--- src/rtl/slip_frame_parser_pkg.sv ---
// Shared constants, FSM state type and the CRC-8 step used by the SLIP frame parser.
package slip_pkg;

  localparam logic [7:0] CRC8_POLY = 8'h07;

  localparam logic [1:0] ERR_SHORT = 2'd1;
  localparam logic [1:0] ERR_OVF   = 2'd2;
  localparam logic [1:0] ERR_CRC   = 2'd3;

  typedef enum logic [1:0] {
    ST_COLLECT,
    ST_CHECK,
    ST_EMIT
  } state_t;

  // One byte of CRC-8 (poly 0x07, MSB first, no reflection, no xorout).
  function automatic logic [7:0] crc8_byte(input logic [7:0] crc, input logic [7:0] b);
    logic [7:0] c;
    c = crc ^ b;
    for (int i = 0; i < 8; i++) begin
      c = c[7] ? ({c[6:0], 1'b0} ^ CRC8_POLY) : {c[6:0], 1'b0};
    end
    return c;
  endfunction

endpackage

--- src/rtl/slip_frame_parser.sv ---
// Buffers one SLIP frame (address, data, CRC-8), validates it, then replays the
// data as a burst of byte writes. Bad frames are dropped with an error code.
module slip_frame_parser
  import slip_pkg::*;
#(
  parameter int MAX_DATA = 16
) (
  input  logic       clk,
  input  logic       rst,
  input  logic       frame,
  input  logic [7:0] din,
  input  logic       din_rdy,
  output logic       din_ack,
  output logic [7:0] wr_addr,
  output logic [7:0] wr_data,
  output logic       wr_valid,
  input  logic       wr_ready,
  output logic       frame_ok,
  output logic       frame_err,
  output logic [1:0] err_code
);

  localparam int DEPTH = MAX_DATA + 1;          // data bytes plus the CRC byte
  localparam int CW    = $clog2(MAX_DATA + 2);
  localparam logic [CW-1:0] CNT_FULL = CW'(MAX_DATA + 1);

  state_t          state_q;
  logic [7:0]      addr_q;
  logic [7:0]      buf_q [DEPTH];
  logic [CW-1:0]   cnt_q, idx_q, last_q;
  logic [7:0]      crc_q;
  logic            ovf_q, in_frame_q, got_q;  // got_q: address byte already taken
  logic            wr_valid_q, frame_ok_q, frame_err_q;
  logic [7:0]      wr_addr_q, wr_data_q;
  logic [1:0]      err_code_q;

  logic            take, eof, beat;
  logic [7:0]      crc_d;
  logic [CW-1:0]   idx_d;

  // Input is only accepted while collecting; upstream holds its byte otherwise.
  assign din_ack = (state_q == ST_COLLECT) && din_rdy;
  assign take    = din_ack;
  assign crc_d   = crc8_byte(crc_q, din);
  // Requiring din_rdy low guarantees a pending final byte is drained first.
  assign eof     = (state_q == ST_COLLECT) && (in_frame_q || got_q) && !frame && !din_rdy;
  assign beat    = wr_valid_q && wr_ready;
  assign idx_d   = idx_q + CW'(1);

  assign wr_valid  = wr_valid_q;
  assign wr_addr   = wr_addr_q;
  assign wr_data   = wr_data_q;
  assign frame_ok  = frame_ok_q;
  assign frame_err = frame_err_q;
  assign err_code  = err_code_q;

  // Payload store: bytes after the address, discarded once the buffer is full.
  always_ff @(posedge clk) begin
    if (take && got_q && (cnt_q != CNT_FULL)) buf_q[cnt_q] <= din;
  end

  // Frame FSM: collect, validate, then emit the write burst.
  always_ff @(posedge clk) begin
    if (rst) begin
      state_q     <= ST_COLLECT;
      addr_q      <= '0;
      cnt_q       <= '0;
      idx_q       <= '0;
      last_q      <= '0;
      crc_q       <= '0;
      ovf_q       <= 1'b0;
      in_frame_q  <= 1'b0;
      got_q       <= 1'b0;
      wr_valid_q  <= 1'b0;
      wr_addr_q   <= '0;
      wr_data_q   <= '0;
      frame_ok_q  <= 1'b0;
      frame_err_q <= 1'b0;
      err_code_q  <= '0;
    end else begin
      frame_ok_q  <= 1'b0;
      frame_err_q <= 1'b0;
      case (state_q)
        ST_COLLECT: begin
          if (frame) in_frame_q <= 1'b1;
          if (take) begin
            crc_q <= crc_d;
            got_q <= 1'b1;
            if (!got_q)                addr_q <= din;
            else if (cnt_q == CNT_FULL) ovf_q  <= 1'b1;
            else                        cnt_q  <= cnt_q + CW'(1);
          end
          if (eof) state_q <= ST_CHECK;
        end
        ST_CHECK: begin
          if (ovf_q || (cnt_q < CW'(2)) || (crc_q != 8'h00)) begin
            frame_err_q <= 1'b1;
            err_code_q  <= ovf_q ? ERR_OVF : ((cnt_q < CW'(2)) ? ERR_SHORT : ERR_CRC);
            cnt_q       <= '0;
            crc_q       <= '0;
            ovf_q       <= 1'b0;
            in_frame_q  <= 1'b0;
            got_q       <= 1'b0;
            state_q     <= ST_COLLECT;
          end else begin
            idx_q      <= '0;
            last_q     <= cnt_q - CW'(2);
            wr_valid_q <= 1'b1;
            wr_addr_q  <= addr_q;
            wr_data_q  <= buf_q[0];
            state_q    <= ST_EMIT;
          end
        end
        ST_EMIT: begin
          if (beat) begin
            if (idx_q == last_q) begin
              wr_valid_q <= 1'b0;
              frame_ok_q <= 1'b1;
              cnt_q      <= '0;
              crc_q      <= '0;
              ovf_q      <= 1'b0;
              in_frame_q <= 1'b0;
              got_q      <= 1'b0;
              state_q    <= ST_COLLECT;
            end else begin
              idx_q     <= idx_d;
              wr_addr_q <= addr_q + 8'(idx_d);
              wr_data_q <= buf_q[idx_d];
            end
          end
        end
        default: state_q <= ST_COLLECT;
      endcase
    end
  end

endmodule

--- config.mk ---
export PLATFORM = ihp-sg13g2
export DESIGN_NAME = slip_frame_parser
export DESIGN_NICKNAME = d
export VERILOG_FILES = /design/src/rtl/slip_frame_parser_pkg.sv /design/src/rtl/slip_frame_parser.sv
export SDC_FILE = /design/constraint.sdc
export NUM_CORES = 1
export LEC_CHECK = 0
export ABC_AREA = 1
export BUFFER_PORTS_ARGS = -buffer_cell sg13g2_buf_2
export CAP_MARGIN = 40
export CORE_MARGIN = 25
export CORE_UTILIZATION = 28
export DETAILED_ROUTE_END_ITERATION = 6
export GPL_ROUTABILITY_DRIVEN = 0
export PLACE_DENSITY = 0.47
export SYNTH_ARGS = -nofsm -noshare
export SYNTH_HDL_FRONTEND = slang
export SYNTH_SLANG_ARGS = --single-unit
--- constraint.sdc ---
create_clock -name clk -period 3.3 [get_ports clk]
set_clock_uncertainty 0.05 [all_clocks]
set_input_delay 0.495 -clock clk [delete_from_list [all_inputs] [get_ports clk]]
set_output_delay 0.495 -clock clk [all_outputs]
set_load 0.05 [all_outputs]
--- ihp-sg13g2_excerpts/config.mk ---
# From ihp-sg13g2/config.mk (excerpt)
# A value set with ?= is a default, which the design's own settings replace.
export DONT_USE_CELLS += \
sg13g2_lgcp_1 \
sg13g2_sighold \
sg13g2_slgcp_1 \
sg13g2_dfrbp_2
export IO_PLACER_V ?= Metal2
export IO_PLACER_H ?= Metal3
export MIN_ROUTING_LAYER    ?= Metal2
export MAX_ROUTING_LAYER    ?= Metal5
--- ihp-sg13g2_excerpts/tech.lef ---
# From ihp-sg13g2/lef/sg13g2_tech.lef (excerpt)
LAYER Metal2
  TYPE ROUTING ;
  DIRECTION VERTICAL ;
  PITCH 0.48 ;
  WIDTH 0.20 ;
END Metal2
LAYER Metal3
  TYPE ROUTING ;
  DIRECTION HORIZONTAL ;
  PITCH 0.42 ;
  WIDTH 0.20 ;
END Metal3
LAYER Metal4
  TYPE ROUTING ;
  DIRECTION VERTICAL ;
  PITCH 0.48 ;
  WIDTH 0.20 ;
END Metal4
LAYER Metal5
  TYPE ROUTING ;
  DIRECTION HORIZONTAL ;
  PITCH 0.42 ;
  WIDTH 0.20 ;
END Metal5
# From ihp-sg13g2/lef/sg13g2_stdcell.lef (excerpt)
SITE CoreSite
  CLASS CORE ;
  SIZE 0.48 BY 3.78 ;
END CoreSite
--- ihp-sg13g2_excerpts/setRC.tcl ---
# From ihp-sg13g2/setRC.tcl (excerpt)
# kohm/um and pF/um, for estimates until the routed wires are extracted.
set_layer_rc -layer Metal2 -resistance 2.53519E-03 -capacitance 1.69121E-04
set_layer_rc -layer Metal3 -resistance 1.54329E-03 -capacitance 1.82832E-04
set_layer_rc -layer Metal4 -resistance 6.31424E-04 -capacitance 1.66454E-04
set_layer_rc -layer Metal5 -resistance 6.84051E-04 -capacitance 8.57431E-05
set_wire_rc -signal -resistance 2.07259E-03 -capacitance 1.73072E-04
set_wire_rc -clock -resistance 2.48603E-03 -capacitance 1.44812E-04
--- ihp-sg13g2_excerpts/cells.lib ---
/* Parts of the Liberty data used for synthesis and timing (excerpt, values as in the source).
   Cells: for some kinds of gate, the type with the most instances after synthesis of the first run.
   Some cells of the worst setup path after synthesis of the first run are included. Some of that
   path's arcs have their delay table, in full. Other cells, attributes and tables are omitted. */
/* ihp-sg13g2/lib/sg13g2_stdcell_typ_1p20V_25C.lib */
library (sg13g2_stdcell_typ_1p20V_25C) {
  delay_model : table_lookup;
  capacitive_load_unit (1,pf);
  leakage_power_unit : "1pW";
  time_unit : "1ns";
  voltage_unit : "1V";
  input_threshold_pct_fall : 50;
  input_threshold_pct_rise : 50;
  nom_temperature : 25;
  nom_voltage : 1.2;
  output_threshold_pct_fall : 50;
  output_threshold_pct_rise : 50;
  slew_lower_threshold_pct_fall : 20;
  slew_lower_threshold_pct_rise : 20;
  slew_upper_threshold_pct_fall : 80;
  slew_upper_threshold_pct_rise : 80;
  operating_conditions (sg13g2_stdcell_typ_1p20V_25C) {
    process : 1;
    temperature : 25;
    voltage : 1.2;
  }
  lu_table_template (TIMING_DELAY_7x7ds1) {
    variable_1 : input_net_transition;
    variable_2 : total_output_net_capacitance;
  }
  cell (sg13g2_a21oi_1) {
    area : 9.072;
    cell_leakage_power : 114.477;
    pin (Y) {
      direction : "output";
      function : "!((A1*A2)+B1)";
    }
    pin (A1) {
      direction : "input";
      capacitance : 0.00301392;
    }
    pin (A2) {
      direction : "input";
      capacitance : 0.00304949;
    }
    pin (B1) {
      direction : "input";
      capacitance : 0.00287829;
    }
  }
  cell (sg13g2_buf_1) {
    area : 7.2576;
    pin (X) {
      direction : "output";
      function : "A";
      timing () {
        related_pin : "A";
        timing_sense : positive_unate;
        timing_type : combinational;
        cell_fall (TIMING_DELAY_7x7ds1) {
          index_1 ("0.0186, 0.0966, 0.174, 0.3294, 0.6408, 1.263, 2.5074");
          index_2 ("0.001, 0.0234, 0.039, 0.0648, 0.108, 0.18, 0.3");
          values ( \
            "0.0526983, 0.107891, 0.142774, 0.200168, 0.296146, 0.455843, 0.722237", \
            "0.0854813, 0.142136, 0.177085, 0.234525, 0.330515, 0.491617, 0.756459", \
            "0.105421, 0.163464, 0.198522, 0.256115, 0.352066, 0.511884, 0.778005", \
            "0.132725, 0.194589, 0.229552, 0.287209, 0.383192, 0.54323, 0.809102", \
            "0.16867, 0.237272, 0.27227, 0.32979, 0.425438, 0.585066, 0.851331", \
            "0.212305, 0.292907, 0.329177, 0.387075, 0.482603, 0.641712, 0.908017", \
            "0.262584, 0.362418, 0.402889, 0.463657, 0.559591, 0.719389, 0.985341" \
          );
        }
      }
    }
    pin (A) {
      direction : "input";
      capacitance : 0.00226339;
    }
  }
  cell (sg13g2_dfrbpq_1) {
    area : 48.9888;
    cell_leakage_power : 510.516;
    pin (Q) {
      direction : "output";
      function : "IQ";
    }
    pin (CLK) {
      direction : "input";
      capacitance : 0.00276968;
    }
    pin (D) {
      direction : "input";
      capacitance : 0.00141962;
    }
    pin (RESET_B) {
      direction : "input";
      capacitance : 0.00508666;
    }
    ff (IQ,IQN) {
      clear : "RESET_B'";
      clocked_on : "CLK";
      next_state : "D";
    }
  }
  cell (sg13g2_nand2_1) {
    area : 7.2576;
    cell_leakage_power : 81.2456;
    pin (Y) {
      direction : "output";
      function : "!(A*B)";
    }
    pin (A) {
      direction : "input";
      capacitance : 0.00288593;
    }
    pin (B) {
      direction : "input";
      capacitance : 0.00297812;
    }
  }
  cell (sg13g2_nor2_1) {
    area : 7.2576;
    cell_leakage_power : 82.9235;
    pin (Y) {
      direction : "output";
      function : "!(A+B)";
      timing () {
        related_pin : "A";
        timing_sense : negative_unate;
        timing_type : combinational;
        cell_rise (TIMING_DELAY_7x7ds1) {
          index_1 ("0.0186, 0.0966, 0.174, 0.3294, 0.6408, 1.263, 2.5074");
          index_2 ("0.001, 0.0234, 0.039, 0.0648, 0.108, 0.18, 0.3");
          values ( \
            "0.0419479, 0.172917, 0.262696, 0.410879, 0.65908, 1.07259, 1.76256", \
            "0.0656106, 0.20404, 0.294121, 0.442904, 0.691418, 1.10509, 1.79543", \
            "0.078468, 0.231196, 0.322426, 0.471306, 0.720053, 1.13415, 1.82326", \
            "0.0942048, 0.278964, 0.376611, 0.528871, 0.778382, 1.19248, 1.88214", \
            "0.113173, 0.354733, 0.468592, 0.635964, 0.89528, 1.31255, 2.0027", \
            "0.138483, 0.462657, 0.607311, 0.806095, 1.09842, 1.54006, 2.23976", \
            "0.171975, 0.607649, 0.801928, 1.06065, 1.41535, 1.92632, 2.68189" \
          );
        }
      }
    }
    pin (A) {
      direction : "input";
      capacitance : 0.00304068;
    }
    pin (B) {
      direction : "input";
      capacitance : 0.00291906;
    }
  }
  cell (sg13g2_o21ai_1) {
    area : 9.072;
    cell_leakage_power : 126.64;
    pin (Y) {
      direction : "output";
      function : "!((A1+A2)*B1)";
    }
    pin (A1) {
      direction : "input";
      capacitance : 0.00337155;
    }
    pin (A2) {
      direction : "input";
      capacitance : 0.0033406;
    }
    pin (B1) {
      direction : "input";
      capacitance : 0.00320963;
    }
  }
}
Word-level counts from Yosys, hierarchy flattened:

Memory sizes are Yosys's and may differ from the RTL's.
Cells that the tools add are included.
W data, S select, Z words.

* bits in registers: 57
* bits in latches: 0
* memory bits (writable): 136
* ROM bits: 0
* bits of input ports: 13
* output and inout bits: 22
* memories: 1

* add/sub/neg operators: 4
* multipliers: 0
* divide/modulo/power cells: 0
* order comparisons: 1
* equal/unequal tests: 16
* shifts and indexed selects: 0
* mux-type cells: 56
* bitwise logic cells: 14
* reductions and logical operators: 28

Memory list
* buf_q: words 17, bits a word 8, rd ports 2, clocked after memory_dff 0, write ports 1, RTL line slip_frame_parser.sv:29 `logic [7:0] buf_q [DEPTH];`

Operator list (count)
* $mux W8: 10
* $mux W5: 9
* $pmux W8 S2: 2
* $mux W3: 8
* $not A3 Y3: 8
* $pmux W8 S3: 1
* $ne A2 B2 Y1 const B: 10
* $pmux W5 S3: 1
* $reduce_and A7 Y1: 2
* $mux W1: 13
* $mux W2: 6
* $add A5 B1 Y5 const B: 2
* $pmux W5 S2: 1
* $reduce_and A5 Y1: 2
* $pmux W1 S3: 3
* $add A8 B5 Y8: 1
* $reduce_and A4 Y1: 2
* $reduce_bool A8 Y1: 1
* $xor A8 B8 Y8: 1
* $logic_and A1 B1 Y1: 7
* $pmux W2 S3: 1
* $reduce_and A3 Y1: 2
* $eq A5 B5 Y1: 1
* $eq A5 B5 Y1 const B: 1
* other kinds (16): 24

Depth between registers and ports, before layout:

Gate-level depths: netlist of the first run.

* depth after elaboration: 19
* mapped depth: 17
* depth with buffers taken out: 15

Worst setup path before layout of the first run:

OpenSTA, ideal clock, no wires.

* path kind: input port to flip-flop
* from: input din_rdy
* to: register addr_q[2]
* library setup time: 0.126 ns
* arrival: 1.324 ns
* required time: 3.124 ns
* setup slack: 1.800 ns
* stages on the path: 7
* cell sequence: inv_1 -> nor2_1 -> buf_2 -> nand2_1 -> buf_1 -> o21ai_1 -> a21oi_1

* longest elaborated chain between the ends: 2

Ends and longest elaborated chain
* start, declared: RTL line slip_frame_parser.sv:12 `input logic din_rdy,`
* $logic_and A1 B1 Y1: RTL line slip_frame_parser.sv:42 `assign din_ack = (state_q == ST_COLLECT) && din_rdy;`
* via din_ack: RTL line slip_frame_parser.sv:13 `output logic din_ack,`
* $reduce_and A3 Y1 (no line)
* end signal, assigned: RTL line slip_frame_parser.sv:89 `if (!got_q) addr_q <= din;`
* end, declared: RTL line slip_frame_parser.sv:28 `logic [7:0] addr_q;`

The timed path passes the listed nets, and every way through them passes these cells.
A chain may end at the register's enable or synchronous reset.

Worst setup path in the final report of the first run:

* from: register state_q[0]
* to: memory buf_q[5][3]

* longest elaborated chain between the ends: 6

Ends and longest elaborated chain
* start, declared: RTL line slip_frame_parser.sv:27 `state_t state_q;`
* start signal, assigned: RTL line slip_frame_parser.sv:65 `state_q <= ST_COLLECT;`
* start signal, assigned: RTL line slip_frame_parser.sv:93 `if (eof) state_q <= ST_CHECK;`
* start signal, assigned: RTL line slip_frame_parser.sv:104 `state_q <= ST_COLLECT;`
* $logic_not A2 Y1: RTL line slip_frame_parser.sv:42
* $logic_and A1 B1 Y1: RTL line slip_frame_parser.sv:42
* $logic_and A1 B1 Y1 (2 in series): RTL line slip_frame_parser.sv:59 `if (take && got_q && (cnt_q != CNT_FULL)) buf_q[cnt_q] <= din;`
* $mux W1: RTL line slip_frame_parser.sv:59
* $mux W1 (not written as such): RTL line slip_frame_parser.sv:59
* end, declared: RTL line slip_frame_parser.sv:29

Every way passes these cells.

Cells and area after synthesis of the first run, for the excerpt's cell types:

Cells by type
* dfrbpq_1: count 193, area of all instances 9454.8 um^2
* nand2_1: count 157, area of all instances 1139.4 um^2
* o21ai_1: count 141, area of all instances 1279.2 um^2
* a21oi_1: count 91, area of all instances 825.6 um^2
* nor2_1: count 64, area of all instances 464.5 um^2
* buf_1: count 32, area of all instances 232.2 um^2
* other types (25): count 341, area of all instances 3468.2 um^2
* all cells: count 1019, area of all instances 16863.9 um^2

Cell delays on the worst setup path before layout of the first run:

OpenSTA, ideal clock, no wires.

* path kind: input port to flip-flop
* arrival at the input port: 0.4950 ns

Arc by arc
* inv_1: pins A->Y, edges rise->fall, input transition 0.0000 ns, fanout 3, load 0.0088 pF, cell delay 0.0312 ns, arrival at the output 0.5262 ns
* nor2_1: pins A->Y, edges fall->rise, input transition 0.0294 ns, fanout 2, load 0.0086 pF, cell delay 0.0901 ns, arrival at the output 0.6162 ns
* buf_2: pins A->X, edges rise->rise, input transition 0.0939 ns, fanout 10, load 0.0777 pF, cell delay 0.2067 ns, arrival at the output 0.8229 ns
* nand2_1: pins A->Y, edges rise->fall, input transition 0.1666 ns, fanout 7, load 0.0212 pF, cell delay 0.1845 ns, arrival at the output 1.0074 ns
* buf_1: pins A->X, edges fall->fall, input transition 0.1499 ns, fanout 10, load 0.0303 pF, cell delay 0.1724 ns, arrival at the output 1.1798 ns
* o21ai_1: pins A2->Y, edges fall->rise, input transition 0.1017 ns, fanout 1, load 0.0030 pF, cell delay 0.1036 ns, arrival at the output 1.2834 ns
* a21oi_1: pins B1->Y, edges rise->fall, input transition 0.0778 ns, fanout 1, load 0.0014 pF, cell delay 0.0402 ns, arrival at the output 1.3235 ns

* arrival: 1.3235 ns
* required time: 3.1237 ns
* setup slack: 1.8002 ns

==> reports/metrics.cfg, run 1 <==
[routing]
via_count = 7578
ant_nets = 0
drt_iter0_markers = 313
routed_via_density = 5.737
drt-pass1-iter-count = 4
wirelength_um = 35450
wl_per_cell_um = 26.83
drc = 0

[synth]
synth_top_area_cell = dfrbpq_1
synth_xor_xnor_area_share_pct = 3.099
synth_compound_area_share_pct = 17.26
synthSimpleGateAreaFrac_pct = 17.00
syn_area_um2 = 16870
synth_common_cells = dfrbpq_1 (193), nand2_1 (157), o21ai_1 (141)
avgSynthCellArea_um2 = 16.55
yosys_warnings = 1
synth-seq-cells = 193
synth_most_common_cell = dfrbpq_1
syn_inst = 1019
muxShareOfSynthArea_pct = 0
yosysUniqueCellTypes = 31
synth_comb_area_leader = compound AO/OA/AOI/OAI gates
synth-seq-area-share_pct = 56.07
synth_top_cells_by_area = dfrbpq_1 (56%), o21ai_1 (7.6%), nand2_1 (6.8%), a21oi_1 (4.9%), a22oi_1 (4.6%)
synthFlopType = dfrbpq_1
yosysTopAreaCellShare_pct = 56.07

[clock_network]
cts_buffers = 49
clk_path_buf_depth = 3
cts_tree = built
cts-root-buf = buf_8
clkLatencyLatePin_ns = 0.39
clk_pin_slew_ns = 0.03
clock_sinks = 193
post_cts_resize_count = 0
cts_setup_buffers = 0
h-tree-depth = 5
hold_buffers = 0

[power_and_ir_drop]
switching_share_pct = 17.63
intPower_mw = 4.988
vdd_drop_max_mv = 7.521
p_sw_mw = 1.068
p_per_area_nw_per_um2 = 302.4
pwr-share-clk_pct = 36.1
finalPower_mw = 6.059
combPwrFrac_pct = 7.4
power.leakage_nw = 2526
pwr-share-seq_pct = 56.6

[layout]
final_area_um2 = 20040
nNetsFinal = 1335
area_growth_pct = 18.80
drive_above_1_share_pct = 8.933
instances_no_fill = 1321
utilization_pct = 33.84
insertedDiodeCount = 0

[floorplanning]
coreArea_um2 = 59220
die-area_um2 = 87280
fp.dieW_um = 295.4
initial_core_util_pct = 28.48
rows = 64
fp.dieH_um = 295.4
ios = 35
tap_cells = 0

[setup_path]
worstPathArrival_ns = 2.17
critPathMaxStageDelay_ns = 0.26
cp_cell_sequence = nor2_1, inv_1, nor2_1, nand2_2, inv_2, nand3_1, nor2b_1, buf_1, buf_1, nor2_1, a21oi_1
crit_required_ns = 3.51
crit_buf_inv = 4
critPathSlowestCell = nand3_1
crit_path_max_fanout = 8
cpLargestDelayFamily = simple AND/OR/NAND/NOR gates
cp_common_cell = nor2_1
cp-start-kind = register
crit_type = reg -> reg
critPathCaptureType = register

[placement]
hpwl_um = 27080
pre_cts_ws_ns = 1.162
place_area_um2 = 18530
buffer_ports.inserted = 34
placedCellCount = 1271

[sta]
fmax_ghz = 0.5088
drv_fanout = 1
relSlewSlack_pct = 79.28
fin_ws_ns = 1.334
finalHoldViolCount = 0
slew_violations = 0
fin_crit_ns = 1.966
setup-violations-final = 0
fin_setup_tns_ns = 0
whs_ns = 0.2028
worst_slew_pin_slew_ns = 0.5195
fin_crit_sh_pct = 59.56
rsz0062_at_grt = no

[status]
failed_checks = max-fanout violations
run_status = complete, but fails checks

[run]
drv_cap = 0

[global_route]
antenna_found_initial = 0
grt_pass1_wl_um = 54960
grt_max_degree = 17
grt_pass1_vias = 7959
track_usage_pct = 5.422
grt.overflow.total = 0

[min_path]
hold_class = in -> reg

-- metal layers --
metal / routed length, um / GRT usage (%)
Metal2: 17860 / 12.43
Metal3: 16860 / 9.511
Metal4: 725 / 0
Metal5: 0 / 0
-- placed cells by master, fill, tap and decap left out, types with 3 or more instances in the layout --
master / n
o21ai_1: 141
nand4_1: 6
tiehi: 193
nor4_1: 3
dfrbpq_1: 193
nor3_1: 10
and2_1: 3
nor2_2: 6
inv_1: 64
a22oi_1: 72
xor2_1: 9
buf_16: 16
nand3_1: 62
buf_1: 93
nor2_1: 64
nand2_2: 19
buf_8: 33
nor2b_1: 8
xnor2_1: 27
nand2_1: 157
nor3_2: 4
buf_2: 34
a21oi_1: 91
-- worst register-to-register path, stage by stage, from the launching register on --
cell      delay, ns
dfrbpq_1       0.19
nor2_1         0.12
inv_1          0.10
nor2_1         0.19
nand2_2        0.16
inv_2          0.06
nand3_1        0.26
nor2b_1        0.24
buf_1          0.17
buf_1          0.17
nor2_1         0.06
a21oi_1        0.06
-- power groups by stage --
stage          Combinational, mW  Clock [mW]  Sequential (mW)
6_report                   0.447        2.18             3.43
5_1_grt                    0.514        2.32             3.44
4_1_cts                    0.449        2.22             3.43
3_5_place_dp               0.447           0             3.46
3_3_place_gp               0.446           0             3.46
2_1_floorplan              0.359           0             3.43
-- path summary, 6_finish.rpt --
path / slack [ns] / from / end / depth (start not counted)
max: 1.33 / state_q[0] / buf_q[5][3] / 11
max reg2reg: 1.33 / state_q[0] / buf_q[5][3] / 11
min: 0.20 / frame / state_q[0] / 2
min reg2reg: 0.24 / buf_q[6][5] / buf_q[6][5] / 2
-- logic make-up after synthesis --
kind of cell              Yosys count
xor gates and xnor gates           36
and+or+nand+nor                   349
other                               1
DFF                               193
AOI/OAI and AO/OA                 306
buffers and inverters             134
-- flip-flops by register name (all words and copies together) (netlist names) --
name and flops:
frame_ok 1, buf_q 136, wr_data 8, got_q 1
last_q 5, ovf_q 1, addr_q 8, crc_q 8
in_frame_q 1, frame_err 1, err_code 2, wr_addr 8
wr_valid 1, cnt_q 5, state_q 2, idx_q 5
-- final cells by class --
cell class,instances,area (um2)
Fill cell,3900,39180
Sequential cell,193,9455
Multi-Input combinational cell,691,6303
Clock buffer,49,1504
Tie cell,193,1401
Timing Repair Buffer,127,983.4
Inverter,67,386.5
Clock inverter,1,5.443
(Power assumes the default switching activity.)
==> run 2, diff against run 1 <==
--- a/config.mk
+++ b/config.mk
@@ -12,7 +12,7 @@
 export CORE_UTILIZATION = 28
 export DETAILED_ROUTE_END_ITERATION = 6
 export GPL_ROUTABILITY_DRIVEN = 0
-export PLACE_DENSITY = 0.47
+export PLACE_DENSITY = 0.49
 export SYNTH_ARGS = -nofsm -noshare
 export SYNTH_HDL_FRONTEND = slang
 export SYNTH_SLANG_ARGS = --single-unit
==> constraint.sdc (replaced) <==
create_clock -name clk -period 1.8 [get_ports clk]
set_clock_uncertainty 0.05 [all_clocks]
set_input_delay 0.27 -clock clk [delete_from_list [all_inputs] [get_ports clk]]
set_output_delay 0.27 -clock clk [all_outputs]
set_load 0.05 [all_outputs]
==> run 2 against run 1 <==
The run still ends with max-fanout violations unresolved; power is 84% higher; combinational power up 87%; utilization increased by 0.44 points; sequential power rose by 83%; first-iteration DRC count increased by 16%; register-to-register slack lost 1.2 ns; largest cell class unchanged; highest routed layer unchanged.
==> reports/metrics.cfg, run 2 (synthesis gave the netlist of run 1 again) <==
[placement]
place_area_um2 = 18730  ; +1.1%
buffer_ports.inserted = 34  ; unchanged
hpwl_um = 28190  ; +4.1%
placedCellCount = 1290  ; +1.5%

[clock_network]
cts_buffers = 49  ; unchanged
clock_sinks = 193  ; unchanged
clk_pin_slew_ns = 0.03  ; about the same
h-tree-depth = 5  ; unchanged
clk_path_buf_depth = 3  ; unchanged
cts_tree = built
cts-root-buf = buf_8
clkLatencyLatePin_ns = 0.38  ; about the same

[layout]
nNetsFinal = 1358  ; +1.7%
regMostFlops = buf_q
final_cell_mix = dfrbpq_1 (193), tiehi (193), nand2_1 (156)
largest_register_ffs = 136  ; unchanged
area_growth_pct = 20.34
insertedDiodeCount = 0  ; unchanged
instances_no_fill = 1344  ; +1.7%
nFillCells = 3889  ; -0.28%
final_area_um2 = 20300  ; +1.3%
drive_above_1_share_pct = 10.71  ; +1.8 points

[global_route]
grt_max_degree = 17  ; unchanged
grt.overflow.total = 0  ; unchanged
antenna_found_initial = 0  ; unchanged
grt_pass1_wl_um = 55920  ; +1.7%
grt_pass1_vias = 8183  ; +2.8%
track_usage_pct = 5.537  ; +0.11 points

[sta]
fin_crit_ns = 1.658  ; -0.3072 ns
drv_fanout = 1  ; unchanged
fin_crit_sh_pct = 92.13  ; +33 points
worst_slew_pin_slew_ns = 0.3701  ; -0.1494 ns
slew_violations = 0  ; unchanged
finalHoldViolCount = 0  ; unchanged
fmax_ghz = 0.6030  ; +19%
relSlewSlack_pct = 85.24  ; +6.0 points
setup-violations-final = 0  ; unchanged

[routing]
drt_iter0_markers = 363  ; +16%
via_count = 7661  ; +1.1%
ant_nets = 0  ; unchanged
topRoutingLayerUsed = Metal4
wirelength_metal2_um = 18230  ; +2.1%
drc = 0  ; unchanged
wirelength_um = 36430  ; +2.8%
wl_metal3_um = 17060  ; +1.2%
wl_per_cell_um = 27.10  ; +1.0%
routed_via_density = 5.700  ; -0.63%
drt-pass1-iter-count = 4  ; unchanged
wl_metal4_um = 1134  ; +56%

[power_and_ir_drop]
p_per_area_nw_per_um2 = 547.8  ; +81%
power.leakage_nw = 2515  ; -0.42%
vdd_drop_max_mv = 23.43  ; +210%

[setup_path]
cp-start-kind = register
reg2reg_depth = 12  ; +1
critPathCaptureType = register
worstPathArrival_ns = 1.87  ; -0.30 ns
crit_path_max_fanout = 8  ; unchanged
crit_required_ns = 2.01  ; -1.50 ns
crit_type = reg -> reg

[floorplanning]
die-area_um2 = 87280  ; unchanged
initial_core_util_pct = 28.48  ; unchanged
fp.dieW_um = 295.4  ; unchanged
rows = 64  ; unchanged
tap_cells = 0  ; unchanged
ios = 35  ; unchanged
coreArea_um2 = 59220  ; unchanged
fp.dieH_um = 295.4  ; unchanged

[status]
failed_checks = max-fanout violations
run_status = complete, but fails checks

[min_path]
holdPathStages = 4  ; +2
hold_class = in -> reg

[run]
drv_cap = 0  ; unchanged

==> run 2: cell types whose count changed in the layout (fill, tap and decap cells not counted) <==
cell and change:
dlygate4sd3_1 +2, buf_4 +2, nand2_1 -1, nand2_2 +1, buf_1 -4, buf_2 +22
buf_8 +1
==> run 2: metrics by stage <==
stage	setup WS [ns]	power [mW]	TNS, ns	hold WS [ns]	utilization, %
after global placement	0.1607	7.168	0	0.2278	31.63
final	0.1417	11.12	0	0.06677	34.27
after floorplan	0.3536	6.951	0	0.2179	-
after detailed placement	0.1282	7.172	0	0.2316	31.63
after global routing	-0.007786	11.50	-0.007786	0.06363	34.27
after CTS	0.1330	11.19	0	0.04935	34.24
==> run 2: per-layer routing <==
metal	GRT usage, %	vias to the layer above
Metal1	-	4075
Metal4	0.2127	0
Metal5	0	-
Metal2	12.70	3485
Metal3	9.538	101
==> run 2: where the power goes <==
| group | internal (mW) | switching [mW] |
|---|---|---|
| sequential | 6.16 | 0.125 |
| combinational | 0.353 | 0.484 |
| clock | 2.64 | 1.36 |
| total | 9.15 | 1.97 |
==> run 2: worst max-delay path, stage by stage, from the launching register on <==
cell	delay [ns]
dfrbpq_1	0.26
nand3_1	0.22
xnor2_1	0.21
xnor2_1	0.15
nand3_1	0.14
nand2_2	0.07
nand2_1	0.07
nand2_2	0.05
nand2_2	0.06
nor2_2	0.07
nand3_1	0.07
nor2b_1	0.09
nor2b_2	0.04
==> run 2: layout make-up <==
| cell class | count | area [um2] | area share [%] |
|---|---|---|---|
| multi-input cells | 691 | 6307 | 31.07 |
| repair buffers | 150 | 1239 | 6.105 |
| clock buffers | 49 | 1504 | 7.410 |
| flip-flops and latches | 193 | 9455 | 46.58 |
| clock inverters | 1 | 5.443 | 0.02682 |
| tie cells | 193 | 1401 | 6.901 |
| inverters | 67 | 386.5 | 1.904 |
==> run 2: repair_timing <==
action	in CTS	in global routing
hold endpoints to repair	2	0
endpoints found under the setup margin	0	3
gates resized for setup	0	2
hold buffers	2	0
setup buffers	0	2
==> run 2: path summary, 6_finish.rpt <==
path / to / slack, ns / startpoint
hold reg to reg: buf_q[16][0] / 0.24 / buf_q[16][0]
hold / removal: state_q[0] / 0.07 / din_rdy
setup / recovery: wr_addr[7] / 0.14 / idx_q[0]
setup reg to reg: wr_addr[7] / 0.14 / idx_q[0]
==> run 3, diff against run 2 <==
--- a/config.mk
+++ b/config.mk
@@ -6,7 +6,7 @@
 export NUM_CORES = 1
 export LEC_CHECK = 0
 export ABC_AREA = 1
-export BUFFER_PORTS_ARGS = -buffer_cell sg13g2_buf_2
+export BUFFER_PORTS_ARGS = -buffer_cell sg13g2_buf_1
 export CAP_MARGIN = 40
 export CORE_MARGIN = 25
 export CORE_UTILIZATION = 28
==> run 3 against run 2 <==
The run still ends with max-fanout violations unresolved; first-iteration DRC count shrank 3.3%; sequential power is essentially flat; sequential share of layout area is essentially flat; maximum frequency grew 1.9%; worst hold slack gained 0.023 ns; sequential cell count is the same; power shrank 0.17%; count of clock-buffer cells in the layout is the same; wire length grew 0.13%.
==> reports/metrics.cfg, run 3 (synthesis gave the netlist of run 1 again) <==
[status]
run_status = complete, but fails checks
failed_checks = max-fanout violations

[global_route]
antenna_found_initial = 0  ; unchanged
grt.overflow.total = 0  ; unchanged
track_usage_pct = 5.483  ; -0.054 points
grt_pass1_wl_um = 55090  ; -1.5%
grt_max_degree = 17  ; unchanged
grt_pass1_vias = 8029  ; -1.9%

[power_and_ir_drop]
power.leakage_nw = 2510  ; -0.18%
vdd_drop_max_mv = 16.27  ; -31%
finalPower_mw = 11.10  ; -0.17%
p_per_area_nw_per_um2 = 546.4  ; -0.25%

[routing]
drt-pass1-iter-count = 4  ; unchanged
routed_via_density = 5.659  ; -0.72%
wirelength_metal2_um = 18500  ; +1.5%
drt_iter0_markers = 351  ; -3.3%
wl_per_cell_um = 27.02  ; -0.32%
wl_metal3_um = 17420  ; +2.1%
wirelength_um = 36470  ; +0.13%
wl_metal4_um = 548  ; -52%
ant_nets = 0  ; unchanged
drc = 0  ; unchanged
via_count = 7640  ; -0.27%

[sta]
fin_setup_tns_ns = 0  ; unchanged
fin_crit_ns = 1.628  ; -0.03015 ns
fin_crit_sh_pct = 90.45  ; -1.7 points
whs_ns = 0.09008  ; +0.02331 ns
drv_fanout = 1  ; unchanged
fin_ws_ns = 0.1718  ; +0.03015 ns
finalHoldViolCount = 0  ; unchanged
relSlewSlack_pct = 85.25  ; about the same
slew_violations = 0  ; unchanged
setup-violations-final = 0  ; unchanged
fmax_ghz = 0.6142  ; +1.9%
rsz0062_at_grt = no
worst_slew_pin_slew_ns = 0.3699  ; -0.0001788 ns

[setup_path]
critPathCaptureType = output port
crit_type = reg -> out
critPathMaxStageDelay_ns = 0.24  ; -0.02 ns
cpLargestDelayFamily = buffers and inverters
crit_buf_inv = 3  ; +3
crit_path_max_fanout = 4  ; -4
critPathSlowestCell = buf_1
cp-start-kind = register
cp_cell_sequence = nor2_1, inv_1, nor2_1, buf_1, buf_1
crit_required_ns = 1.48  ; -0.53 ns
worstPathArrival_ns = 1.31  ; -0.56 ns

[clock_network]
clk_pin_slew_ns = 0.03  ; about the same
clkLatencyLatePin_ns = 0.38  ; about the same
cts_tree = built
cts_buffers = 49  ; unchanged
cts-root-buf = buf_8
clock_sinks = 193  ; unchanged
clk_path_buf_depth = 3  ; unchanged
h-tree-depth = 5  ; unchanged

[layout]
area_growth_pct = 20.43  ; about the same
utilization_pct = 34.30  ; about the same
instances_no_fill = 1350  ; +0.45%
largest_register_ffs = 136  ; unchanged
insertedDiodeCount = 0  ; unchanged
regMostFlops = buf_q
final_cell_mix = tiehi (193), dfrbpq_1 (191), nand2_1 (156)
nNetsFinal = 1364  ; +0.44%
nFillCells = 3887  ; -0.051%
layout_commonest_cell = tiehi
drive_above_1_share_pct = 8.889  ; -1.8 points
final_area_um2 = 20310  ; about the same

[run]
drv_cap = 0  ; unchanged

[floorplanning]
fp.dieW_um = 295.4  ; unchanged
rows = 64  ; unchanged
ios = 35  ; unchanged
fp.dieH_um = 295.4  ; unchanged
coreArea_um2 = 59220  ; unchanged
die-area_um2 = 87280  ; unchanged
tap_cells = 0  ; unchanged
initial_core_util_pct = 28.48  ; unchanged

[placement]
buffer_ports.inserted = 34  ; unchanged
hpwl_um = 27630  ; -2.0%
pre_cts_ws_ns = -0.1088  ; -0.2371 ns
place_area_um2 = 18740  ; about the same
placedCellCount = 1295  ; +0.39%

[min_path]
hold_class = in -> reg

## run 3: cell count changes in the layout (fill, tap and decap cells not counted), moves of 2 or more
| cell | change |
|---|---|
| dfrbpq_2 | +2 |
| buf_2 | -31 |
| buf_4 | +4 |
| buf_1 | +34 |
| dfrbpq_1 | -2 |
## run 3: worst register-to-register path: stages, from the launching register on
cell and delay, ns:
dfrbpq_1 0.27, nand3_1 0.13, buf_1 0.10, nand2_2 0.08, buf_1 0.14, buf_2 0.17
nand4_1 0.17, nand3_1 0.09, nand3_1 0.12, a21oi_1 0.13, nor2_1 0.06
## run 3: final cells by class
type	count	area, um2	share of cell area, %
multi-input cells	691	6310	31.07
clock buffers	49	1504	7.405
clock inverters	1	5.443	0.02680
repair buffers	156	1246	6.137
inverters	67	386.5	1.903
flip-flops and latches	193	9458	46.57
tie cells	193	1401	6.896
## run 3: path summary, 6_finish.rpt
| kind | slack [ns] | to | cells past startpoint | start |
|---|---|---|---|---|
| max | 0.17 | din_ack | 5 | state_q[0] |
| min | 0.09 | state_q[0] | 4 | din_rdy |
| max reg2reg | 0.17 | wr_data[5] | 10 | idx_q[0] |
| min reg2reg | 0.24 | buf_q[8][7] | 2 | buf_q[8][7] |
## run 3: power breakdown
group | switching, mW | internal (mW)
Clock | 1.34 | 2.64
Sequential | 0.131 | 6.16
Combinational | 0.480 | 0.349
## run 3: timing repair
item                                    4_1_cts  5_1_grt
endpoints found under the hold margin         1        0
hold buffers                                  1        0
endpoints found under the setup margin        1        8
cloned                                        0        0
setup buffers                                 1        4
pin swaps                                     1        1
gates resized for setup                       1        4
## run 3: layer usage
metal | global-route usage, % | share of wire [%] | up-vias
Metal1 | - | - | 4091
Metal2 | 12.61 | 51 | 3476
Metal3 | 9.591 | 48 | 73
Metal4 | 0 | 1.5 | 0
Metal5 | 0 | 0 | -
